[src/rtl/inst_fetch_unit.sv]
`default_nettype none
// ============================================================================
//  Module   : inst_fetch_unit
//  Purpose  : Program counter plus single-outstanding instruction fetch.
//             One 32-bit word is fetched from instruction memory per request
//             from the control FSM (fetch_en). The PC moves on retirement
//             (instr_done), either sequentially (+4) or to a branch target.
//  Revision : 1.0  initial release
// ----------------------------------------------------------------------------
//  Ports
//    clk          in   1   clock, all state on rising edge
//    rstn         in   1   asynchronous active-low reset
//    fetch_en     in   1   fetch request pulse
//    instr_done   in   1   current instruction retires; update PC
//    br_taken     in   1   with instr_done: take branch
//    br_target    in  32   branch target (aligned down to a word)
//    imem_req     out  1   instruction memory read request
//    imem_addr    out 32   word-aligned read address
//    imem_rdata   in  32   read data, valid with imem_rvalid
//    imem_rvalid  in   1   read data valid
//    inst         out 32   instruction register
//    inst_valid   out  1   one-cycle pulse: inst just loaded
//    pc           out 32   program counter
//    busy         out  1   fetch outstanding
//    fetch_err    out  1   sticky: timeout or misaligned branch target
//    retire_cnt   out 32   retired-instruction counter
// ============================================================================
module inst_fetch_unit #(
  parameter logic [31:0] RESET_PC = 32'h1C00_0000,
  parameter int unsigned TIMEOUT  = 16,
  parameter logic [31:0] NOP_INST = 32'h0340_0000
) (
  input  logic        clk,
  input  logic        rstn,
  input  logic        fetch_en,
  input  logic        instr_done,
  input  logic        br_taken,
  input  logic [31:0] br_target,
  output logic        imem_req,
  output logic [31:0] imem_addr,
  input  logic [31:0] imem_rdata,
  input  logic        imem_rvalid,
  output logic [31:0] inst,
  output logic        inst_valid,
  output logic [31:0] pc,
  output logic        busy,
  output logic        fetch_err,
  output logic [31:0] retire_cnt
);

  // Last WAIT cycle count before the fetch is abandoned: the counter holds
  // 0 in the first WAIT cycle, so TIMEOUT WAIT cycles end at TIMEOUT-1.
  localparam logic [15:0] C_WAIT_LAST = 16'(TIMEOUT - 1);

  typedef enum logic [0:0] {
    S_IDLE = 1'b0,
    S_WAIT = 1'b1
  } state_t;

  state_t      state_q, state_d;
  logic [31:0] pc_q, pc_d;
  logic [31:0] addr_q, addr_d;
  logic [31:0] inst_q, inst_d;
  logic        inst_valid_q, inst_valid_d;
  logic        fetch_err_q, fetch_err_d;
  logic [31:0] retire_cnt_q, retire_cnt_d;
  logic [15:0] wait_cnt_q, wait_cnt_d;

  logic        w_misalign;
  logic        w_load;
  logic [31:0] w_load_data;
  logic        w_timeout;

  // --------------------------------------------------------------------------
  // PC / retirement path. pc_d is also the fetch address bypass, so a fetch
  // issued in the same cycle as a retirement goes to the updated PC.
  // --------------------------------------------------------------------------
  always_comb begin
    pc_d         = pc_q;
    w_misalign   = 1'b0;
    retire_cnt_d = retire_cnt_q;
    if (instr_done) begin
      retire_cnt_d = retire_cnt_q + 32'd1;
      if (br_taken) begin
        // Low target bits are dropped; the target is flagged, not rejected.
        pc_d       = {br_target[31:2], 2'b00};
        w_misalign = |br_target[1:0];
      end else begin
        pc_d = pc_q + 32'd4;
      end
    end
  end

  // --------------------------------------------------------------------------
  // Fetch FSM: next state and outputs.
  // --------------------------------------------------------------------------
  always_comb begin
    state_d     = state_q;
    addr_d      = addr_q;
    wait_cnt_d  = wait_cnt_q;
    imem_req    = 1'b0;
    busy        = 1'b0;
    w_load      = 1'b0;
    w_load_data = inst_q;
    w_timeout   = 1'b0;

    unique case (state_q)
      S_IDLE: begin
        // Late responses arriving here without a request are ignored.
        if (fetch_en) begin
          imem_req   = 1'b1;
          addr_d     = pc_d;
          wait_cnt_d = 16'd0;
          if (imem_rvalid) begin
            // Zero-wait memory: the word is taken in the request cycle.
            w_load      = 1'b1;
            w_load_data = imem_rdata;
          end else begin
            state_d = S_WAIT;
          end
        end
      end

      S_WAIT: begin
        // fetch_en is ignored here; only one fetch may be outstanding.
        imem_req = 1'b1;
        busy     = 1'b1;
        if (imem_rvalid) begin
          w_load      = 1'b1;
          w_load_data = imem_rdata;
          state_d     = S_IDLE;
        end else if (wait_cnt_q == C_WAIT_LAST) begin
          // Memory never answered: hand the FSM a harmless NOP instead.
          w_load      = 1'b1;
          w_load_data = NOP_INST;
          w_timeout   = 1'b1;
          state_d     = S_IDLE;
        end else begin
          wait_cnt_d = wait_cnt_q + 16'd1;
        end
      end

      default: begin
        state_d = S_IDLE;
      end
    endcase
  end

  // Address is live (next-PC) in the request cycle, then held while waiting.
  assign imem_addr = (state_q == S_IDLE) ? pc_d : addr_q;

  always_comb begin
    inst_d       = w_load ? w_load_data : inst_q;
    inst_valid_d = w_load;
    fetch_err_d  = fetch_err_q | w_timeout | w_misalign;
  end

  // --------------------------------------------------------------------------
  // State registers
  // --------------------------------------------------------------------------
  always_ff @(posedge clk or negedge rstn) begin
    if (!rstn) begin
      state_q      <= S_IDLE;
      pc_q         <= RESET_PC;
      addr_q       <= RESET_PC;
      inst_q       <= 32'd0;
      inst_valid_q <= 1'b0;
      fetch_err_q  <= 1'b0;
      retire_cnt_q <= 32'd0;
      wait_cnt_q   <= 16'd0;
    end else begin
      state_q      <= state_d;
      pc_q         <= pc_d;
      addr_q       <= addr_d;
      inst_q       <= inst_d;
      inst_valid_q <= inst_valid_d;
      fetch_err_q  <= fetch_err_d;
      retire_cnt_q <= retire_cnt_d;
      wait_cnt_q   <= wait_cnt_d;
    end
  end

  assign inst       = inst_q;
  assign inst_valid = inst_valid_q;
  assign pc         = pc_q;
  assign fetch_err  = fetch_err_q;
  assign retire_cnt = retire_cnt_q;

endmodule
`default_nettype wire
[config.mk]
export PLATFORM = ihp-sg13g2
export DESIGN_NAME = inst_fetch_unit
export DESIGN_NICKNAME = d
export VERILOG_FILES = /design/src/rtl/inst_fetch_unit.sv
export SDC_FILE = /design/constraint.sdc
export NUM_CORES = 1
export LEC_CHECK = 0
export ABC_AREA = 1
export BUFFER_PORTS_ARGS = -buffer_cell sg13g2_buf_2
export CAP_MARGIN = 20
export CORE_AREA = 24 24 204 207
export CTS_CLUSTER_DIAMETER = 150
export CTS_CLUSTER_SIZE = 7
export DETAILED_ROUTE_END_ITERATION = 7
export DIE_AREA = 0 0 228 231
export GPL_TIMING_DRIVEN = 0
export PLACE_DENSITY = 0.65
export RECOVER_POWER = 100
export SLEW_MARGIN = 20
export SYNTH_ARGS = -nofsm -noshare
export SYNTH_HDL_FRONTEND = slang
export SYNTH_SLANG_ARGS = --single-unit
[constraint.sdc]
create_clock -name clk -period 2.65 [get_ports clk]
set_input_delay 0 -clock clk [delete_from_list [all_inputs] [get_ports clk]]
set_output_delay 0 -clock clk [all_outputs]
set_load 0.1 [all_outputs]
==> results of run 1 <==
-- critical path, cell delays in order (launching register included) --
cell	delay, ns
dfrbpq_2	0.18
nand3_1	0.12
nor3_2	0.14
nand4_1	0.18
nor3_2	0.14
nand4_1	0.12
buf_2	0.12
nor3_2	0.08
nand4_1	0.11
buf_2	0.12
nor3_2	0.09
nand4_1	0.11
buf_2	0.12
nor3_2	0.15
buf_1	0.11
nor2_1	0.04
o21ai_1	0.14
nand2_1	0.08
o21ai_1	0.07
buf_8	0.15
-- flip-flops by register name (all words and copies together) (netlist names) --
register and cells:
pc 32, wait_cnt_q 16, fetch_err 1, inst_valid 1
addr_q 32, inst 32, retire_cnt 32, state_q 1
-- routing by layer --
metal   wire length, um  part of all wire  vias up
Metal1                -                 -     3541
Metal2            17300              0.50     3169
Metal3            16300              0.48      121
Metal4              702             0.020        2
Metal5               11           0.00032        -
-- placed cells by master (no fill, tap or decap), drive strengths merged --
master,Yosys,layout
buf,34,375
dfrbpq,147,147
inv,133,146
nand2,119,119
o21ai,109,109
dlygate4sd3,0,74
nor2,60,60
nand3,45,45
a22oi,28,28
nor3,25,25
xnor2,24,24
a21oi,19,19
nand4,12,12
nor2b,12,12
xor2,10,10
nor4,9,9
and2,4,4
nand2b,3,3
nand3b,1,1
a221oi,1,1
and3,1,1
-- stage by stage --
step	instances	setup TNS (ns)	hold slack, ns
finish	1224	-0.259	0.176
global route	1224	-2.11	0.152
CTS	1213	-0.658	0.146
detailed placement	1054	-2.16	0.173
global placement	996	-1.35	0.170
floorplan	796	-0.411	0.0970
-- worst max-delay path by stage --
stage | startpoint | end | depth (start not counted)
finish | pc[4] | imem_addr[29] | 19
detailed placement | pc[2] | imem_addr[31] | 17
floorplan | pc[2] | imem_addr[30] | 15
CTS | pc[2] | imem_addr[30] | 20
global placement | pc[2] | imem_addr[31] | 17
global route | pc[3] | imem_addr[31] | 20
-- layout make-up --
class                   count  area (um^2)
repair buffers            366         3670
multi-input cells         482         4470
inverters                 133          731
plain buffers              34          323
flip-flops and latches    147         7210
clock buffers              49         1500
clock inverters            13         70.8
fillers                  1732        14000
-- cells by family (layout without fill, tap and decap cells) --
| logic type | Yosys count | in the layout | synth area share |
|---|---|---|---|
| AND/OR/NAND/NOR | 291 | 291 | 0.193 |
| AO/OA/AOI/OAI | 157 | 157 | 0.117 |
| flip-flops | 147 | 147 | 0.568 |
| buffers and inverters | 167 | 595 | 0.0836 |
| XOR/XNOR | 34 | 34 | 0.0389 |
-- timing repair --
| item | in CTS | in global routing |
|---|---|---|
| endpoints found under the hold margin | 98 | 0 |
| endpoints found under the setup margin | 22 | 27 |
| pin swaps | 14 | 15 |
| setup buffers | 23 | 12 |
| resized for setup | 22 | 16 |
| hold buffers | 74 | 0 |
-- power breakdown --
part | internal (mW) | switching [mW]
Clock | 1.80 | 0.795
Sequential | 3.33 | 0.110
Combinational | 0.392 | 1.30
Total | 5.53 | 2.20
==> flow_summary.ini, run 1 <==
[status]
outcome = finished with violations
violations = max-fanout violations, negative setup slack

[place]
placedInstanceArea_um2 = 14900
gp_congestion = 0.589
hpwl_um = 25500
io_buffer_count = 200
dp_slack_ns = -0.310

[min_path]
whs_path_depth = 4
min_path_type = input port to flip-flop
whs_endpoint = inst[4]
hp-start = imem_rdata[4]

[detailed_routing]
totalWireLength_um = 34300
routedWlPerCell_um = 28.1
avgViaCountPerCell = 5.58
drc = 0
vias = 6833
drt_iter0_drc = 380
antenna_left = 0
firstDrtPassIters = 5

[global_routing]
antenna_found_initial = 0
grt_usage = 0.0861
metal4_usage = 0.000409
globalRouteOverflowTotal = 0
grt_max_degree = 17
first_global_vias = 7156
grt_use_metal2 = 0.199
grt_busiest_layer = Metal2
grt_use_metal3 = 0.149
grt_pass1_wl_um = 51700

[setup_path]
critPathArrivalTime_ns = 2.73
crit_path_end_kind = output port
criticalPathCategory = flip-flop to output port
r2r_cells = 22
ff2ff_setup_slack_ns = 0.16
required_ns = 2.65
cp_max_fo = 5
rr_startpoint = retire_cnt[0]
r2r_end = retire_cnt[30]
start_kind = flip-flop

[power]
power.total_mw = 7.73
irDropWorstVdd_v = 0.00873
p_per_area_nw_per_um2 = 430
leakagePower_nw = 1010

[sta]
fmax_mhz = 366
period_needed_ns = 2.73
grt_setup_unrepaired = true
hold_violations = 0
relSlewSlack = 0.817
worst-slew-pin-transition_ns = 0.459
drv_fanout = 1
slew_viol_final = 0
finalSetupViolations = 4
setup_ws_ns = -0.0836
finalCritPeriodShare = 1.03
fin_skew_ns = 0.00544

[synthesis]
synth_most_common_cell = dfrbpq_1
ys.flop_type = dfrbpq_1
synthTopCellsByCount = 147 x dfrbpq_1, 132 x inv_1, 111 x nand2_1, 109 x o21ai_1, 59 x nor2_1
syn_inst = 796
syn_area_um2 = 12700
ys_types = 27
yosys.area.top_type = dfrbpq_1
seq_area_frac_synth = 0.568
avgSynthCellArea_um2 = 15.9
ys_ff_latch = 147
synth_fp_nets = 866
yosysWarnings = 1
netlist.area_leader.share = 0.568
synth_area_leaders = dfrbpq_1 57%, o21ai_1 7.8%, nand2_1 6.4%, inv_1 5.7%, nor2_1 3.4%

[finish]
nNetsFinal = 1283
diodes = 0
fin_util = 0.563
layout-drive-gt1-share = 0.177
area_growth_pct = 41.9
stdcell_area_um2 = 18000

[clock_tree]
cts-buffers-inserted = 49
cts_tree = done
clockBufferDepth = 3
clk_latency_ns = 0.37
cts_sinks = 147
cts-root-buf = buf_8
htree_levels = 5
clkTransAtPathRegs_ns = 0.03

[die]
die_area_um2 = 52700
core_area_um2 = 32000
placementRows = 47
die_w_um = 228
taps = 0
pin_count = 202
die_h_um = 231
start_util = 0.396

[run]
drv_cap = 0
Note: power is estimated with default switching activity, not from simulation.
==> run 2, diff against run 1 <==
Settings changed: CORE_AREA 24 24 204 207 to 24 24 225 188, DIE_AREA 0 0 228 231 to 0 0 249 212.
==> run 2 against run 1 <==
Via count up 0.51%; sequential cell count unchanged; the flow still finishes with violations (max-fanout violations, negative setup slack); register-to-register slack got worse by 0.03 ns; critical endpoint is now imem_addr[30]; critical path type unchanged; largest cell class unchanged.
==> flow_summary.ini, run 2 (synthesis results as in run 1) <==
[status]
outcome = finished with violations
violations = max-fanout violations, negative setup slack

[finish]
layout-drive-gt1-share = 0.211
stdcell_area_um2 = 18300
nNetsFinal = 1304
ff_latch_area_um2 = 7210
area_growth_pct = 44.6
diodes = 0
final_common_cell = buf_1
multi_input_area_um2 = 4530
fill_cells = 1700
layout_common_cells = 192 x buf_1, 142 x inv_1, 140 x dfrbpq_1, 133 x buf_2, 109 x o21ai_1

[sta]
grt_setup_unrepaired = true
period_needed_ns = 2.82
setup_ws_ns = -0.169
finalCritPeriodShare = 1.06
finalSetupViolations = 7
drv_fanout = 1
fin_setup_tns_ns = -0.720
fin_skew_ns = 0.00965
worst-slew-pin-transition_ns = 0.475
relSlewSlack = 0.811
fmax_mhz = 355
whs_ns = 0.0208
slew_viol_final = 0
hold_violations = 0

[global_routing]
antenna_found_initial = 0
grt_pass1_wl_um = 51700
grt_usage = 0.0861
first_global_vias = 7191
globalRouteOverflowTotal = 0
grt_max_degree = 17

[detailed_routing]
routedWlPerCell_um = 28.4
drt_iter0_drc = 305
avgViaCountPerCell = 5.52
totalWireLength_um = 35300
vias = 6868
firstDrtPassIters = 4
drc = 0
antenna_left = 0

[power]
p_per_area_nw_per_um2 = 426
leakagePower_nw = 991
clkPwrFrac = 0.332
p_sw_frac = 0.285
combPwrFrac = 0.226
p_int_mw = 5.58
p_sw_mw = 2.23
irDropWorstVdd_v = 0.00840
p_seq_frac = 0.442

[setup_path]
start_kind = flip-flop
criticalPathCategory = flip-flop to output port
cp_max_fo = 5
critPathArrivalTime_ns = 2.82
ff2ff_setup_slack_ns = 0.13
required_ns = 2.65
crit_path_end_kind = output port

[clock_tree]
clk_latency_ns = 0.37
htree_levels = 5
cts-buffers-inserted = 49
cts-root-buf = buf_8
cts_tree = done
clockBufferDepth = 3
cts_sinks = 147
clkTransAtPathRegs_ns = 0.03

[die]
die_w_um = 249
start_util = 0.398
die_area_um2 = 52800
pin_count = 202
placementRows = 42
taps = 0
die_h_um = 212
core_area_um2 = 31900

[run]
drv_cap = 0

[place]
io_buffer_count = 200
hpwl_um = 26200
placedInstanceArea_um2 = 14900
gp_congestion = 0.574

[min_path]
min_path_type = input port to flip-flop
run 2: power by group through the flow:
stage / clock [mW] / combinational, mW / sequential (mW)
floorplan: 0 / 0.605 / 4.05
global placement: 0 / 1.57 / 3.48
detailed placement: 0 / 1.61 / 3.47
CTS: 2.61 / 1.77 / 3.45
global route: 2.72 / 1.85 / 3.47
finish: 2.59 / 1.76 / 3.45
run 2: worst paths after layout:
path                          startpoint        endpoint  depth (start not counted)
min                         br_target[1]       fetch_err                          4
max reg2reg                        pc[2]      addr_q[31]                         21
max                                pc[2]   imem_addr[30]                         20
max in group asynchronous           rstn  wait_cnt_q[10]                          5
min in group asynchronous           rstn         inst[5]                          3
min reg2reg                retire_cnt[2]   retire_cnt[2]                          1
run 2: worst max-delay path, stage by stage (launching register included):
cell	delay (ns)
dfrbpq_2	0.19
nand3_1	0.10
buf_1	0.10
nor3_2	0.11
nand4_1	0.18
nor3_2	0.12
nand4_1	0.10
buf_2	0.11
nor3_2	0.08
nand4_1	0.10
buf_2	0.11
nor3_2	0.12
nand4_1	0.14
buf_4	0.12
nor3_2	0.15
nand3_1	0.19
nand3_1	0.10
nand2_2	0.07
nand2_2	0.03
o21ai_1	0.08
buf_8	0.13
run 2: what timing repair did:
action,4_1_cts,5_1_grt
setup buffers,52,22
hold endpoints to repair,96,1
setup endpoints to repair,25,32
pin swaps,11,16
gates resized for setup,37,32
hold buffers,70,1
run 2: layer usage:
metal,share of wire,vias to the layer above,global-route usage,wire (um)
Metal2,0.53,3142,0.207,18800
Metal1,-,3594,-,-
Metal3,0.45,132,0.143,15700
Metal5,0,-,0,0
Metal4,0.022,0,0.000738,784
run 2: layout make-up:
cell class                      count  area share
Clock buffer                       49      0.0821
Multi-Input combinational cell    482       0.247
Buffer                             34      0.0176
Inverter                          133      0.0401
Clock inverter                     13     0.00386
Sequential cell                   147       0.394
Timing Repair Buffer              387       0.215
run 2: stage by stage:
stage          setup WS (ns)  power [mW]   util  instances
6_report              -0.169        7.80  0.575       1245
5_1_grt               -0.454        8.04  0.575       1245
4_1_cts               -0.158        7.83  0.573       1237
3_5_place_dp          -0.365        5.08  0.469       1056
3_3_place_gp          -0.268        5.05  0.455        996
2_1_floorplan         -0.158        4.65      -        796
==> run 3, diff against run 2 <==
Settings changed: CTS_CLUSTER_SIZE 7 to 8, SLEW_MARGIN 20 to default.
Clock period 2.65 ns to 3.3 ns, I/O delays scaled along.
==> run 3 against run 2 <==
The run ends with max-fanout violations unresolved; non-clock buffer count is 45 lower; sequential share of layout area is 1.8 points higher; register-to-register slack better by 0.31 ns; cell count is 3.6% lower; global-route usage is 0.25 points lower; wire length is 4.6% lower; critical path type unchanged; clock power is 20% lower.
==> flow_summary.ini, run 3 (synthesis results as in run 1) <==
[status]
outcome = finished with violations
violations = max-fanout violations

[detailed_routing]
avgViaCountPerCell = 5.58
drc = 0
antenna_left = 0
firstDrtPassIters = 4
totalWireLength_um = 33700
drt_iter0_drc = 300
vias = 6697
routedWlPerCell_um = 28.1

[power]
p_per_area_nw_per_um2 = 351
irDropWorstVdd_v = 0.00737
leakagePower_nw = 1020

[sta]
slew_viol_final = 0
hold_violations = 0
worst-slew-pin-transition_ns = 0.477
finalCritPeriodShare = 0.916
period_needed_ns = 3.02
fin_skew_ns = 0.00955
relSlewSlack = 0.810
drv_fanout = 1
fin_setup_tns_ns = 0
finalSetupViolations = 0
fmax_mhz = 331
grt_setup_unrepaired = false

[min_path]
whs_endpoint = fetch_err
hp-start = br_target[1]
min_path_type = input port to flip-flop
whs_path_depth = 4

[setup_path]
slowest_delay_ns = 0.23
start_kind = flip-flop
ff2ff_setup_slack_ns = 0.44
r2r_end = retire_cnt[30]
r2r_cells = 22
slowest_stage = dfrbpq_1
crit_path_end_kind = output port
criticalPathCategory = flip-flop to output port
required_ns = 3.30
path_cells = nand3_1 > nor3_2 > nand4_1 > buf_1 > nor3_2 > nand4_1 > buf_1 > nor3_2 > nand4_1 > buf_1 > nor3_2 > nand4_1 > buf_4 > nor3_2 > nand2_1 > nand2b_1 > nand3_1 > nand2_2 > nand2_1 > o21ai_1 > buf_4
cp_max_fo = 5
crit_top_cell = nor3_2
rr_startpoint = retire_cnt[0]
critPathArrivalTime_ns = 3.02

[clock_tree]
cts-buffers-inserted = 49
htree_levels = 5
clk_latency_ns = 0.37
cts_tree = done
cts-root-buf = buf_8
cts_sinks = 147
clockBufferDepth = 3
clkTransAtPathRegs_ns = 0.02

[global_routing]
globalRouteOverflowTotal = 0
grt_pass1_wl_um = 50200
first_global_vias = 6980
grt_usage = 0.0836
grt_max_degree = 17
antenna_found_initial = 0

[finish]
fill_cells = 1778
fin_util = 0.549
area_growth_pct = 38.1
final_common_cell = buf_1
layout-drive-gt1-share = 0.123
diodes = 0
instances_no_fill = 1200
layout_common_cells = 216 x buf_1, 147 x dfrbpq_1, 146 x inv_1, 113 x nand2_1, 109 x o21ai_1
ff_latch_area_um2 = 7200
stdcell_area_um2 = 17500
nNetsFinal = 1259
multi_input_area_um2 = 4400

[die]
die_w_um = 249
core_area_um2 = 31900
start_util = 0.398
taps = 0
die_h_um = 212
die_area_um2 = 52800
pin_count = 202
placementRows = 42

[place]
hpwl_um = 25900
gp_congestion = 0.577
placedInstanceArea_um2 = 14900
dp.cells = 1056
io_buffer_count = 200

[run]
drv_cap = 0
[run 3: cell types whose count changed in the layout (fill, tap and decap cells not counted), moves of 14 or more]
cell	previous run	this run
buf_8	49	33
nand2_1	99	113
buf_1	192	216
buf_2	133	78
nand2_2	20	6
[run 3: stage by stage]
step / setup slack, ns / total power [mW] / hold slack (ns)
after floorplan: 0.291 / 3.73 / 0.0970
after global placement: 0.332 / 4.05 / 0.169
after detailed placement: 0.215 / 4.07 / 0.173
after CTS: 0.0380 / 6.22 / 0.00351
after global routing: 0.00727 / 6.35 / 0.0278
final: 0.277 / 6.15 / 0.0265
[run 3: worst max-delay path by stage]
stage | startpoint | endpoint | slack [ns] | cells after the start
after global placement | pc[2] | imem_addr[31] | 0.33 | 17
final | pc[2] | imem_addr[30] | 0.28 | 21
after CTS | pc[2] | imem_addr[31] | 0.04 | 19
after global routing | pc[2] | imem_addr[30] | 0.007 | 21
after detailed placement | pc[2] | imem_addr[31] | 0.21 | 17
after floorplan | pc[2] | imem_addr[30] | 0.29 | 15
[run 3: power by group]
| group | internal [mW] | switching (mW) | total [mW] |
|---|---|---|---|
| Clock | 1.45 | 0.634 | 2.08 |
| Sequential | 2.67 | 0.0898 | 2.76 |
| Combinational | 0.273 | 1.03 | 1.30 |
[run 3: critical path, delay by kind of cell (launching register included)]
family | cells | cell delay [ns]
flops | 1 | 0.23
buf+inv | 5 | 0.64
compound gates | 1 | 0.05
simple gates | 15 | 1.74
[run 3: repair_timing]
item,in CTS,in global routing
pin swaps,2,3
hold buffers,73,0
setup buffers,4,5
hold endpoints to repair,100,0
setup endpoints to repair,5,6
resized for setup,0,2
[run 3: layout make-up]
cell class              instances  area share
inverters                     133      0.0414
plain buffers                  34      0.0168
multi-input cells             482       0.251
repair buffers                342       0.189
flip-flops and latches        147       0.411
clock buffers                  49      0.0859
clock inverters                13     0.00404
[run 3: per-layer routing]
layer | global-route usage | up-vias | wire length [um]
Metal1 | - | 3510 | -
Metal2 | 0.197 | 3058 | 17400
Metal3 | 0.141 | 129 | 15400
Metal4 | 0.00222 | 0 | 951
Metal5 | 0 | - | 0
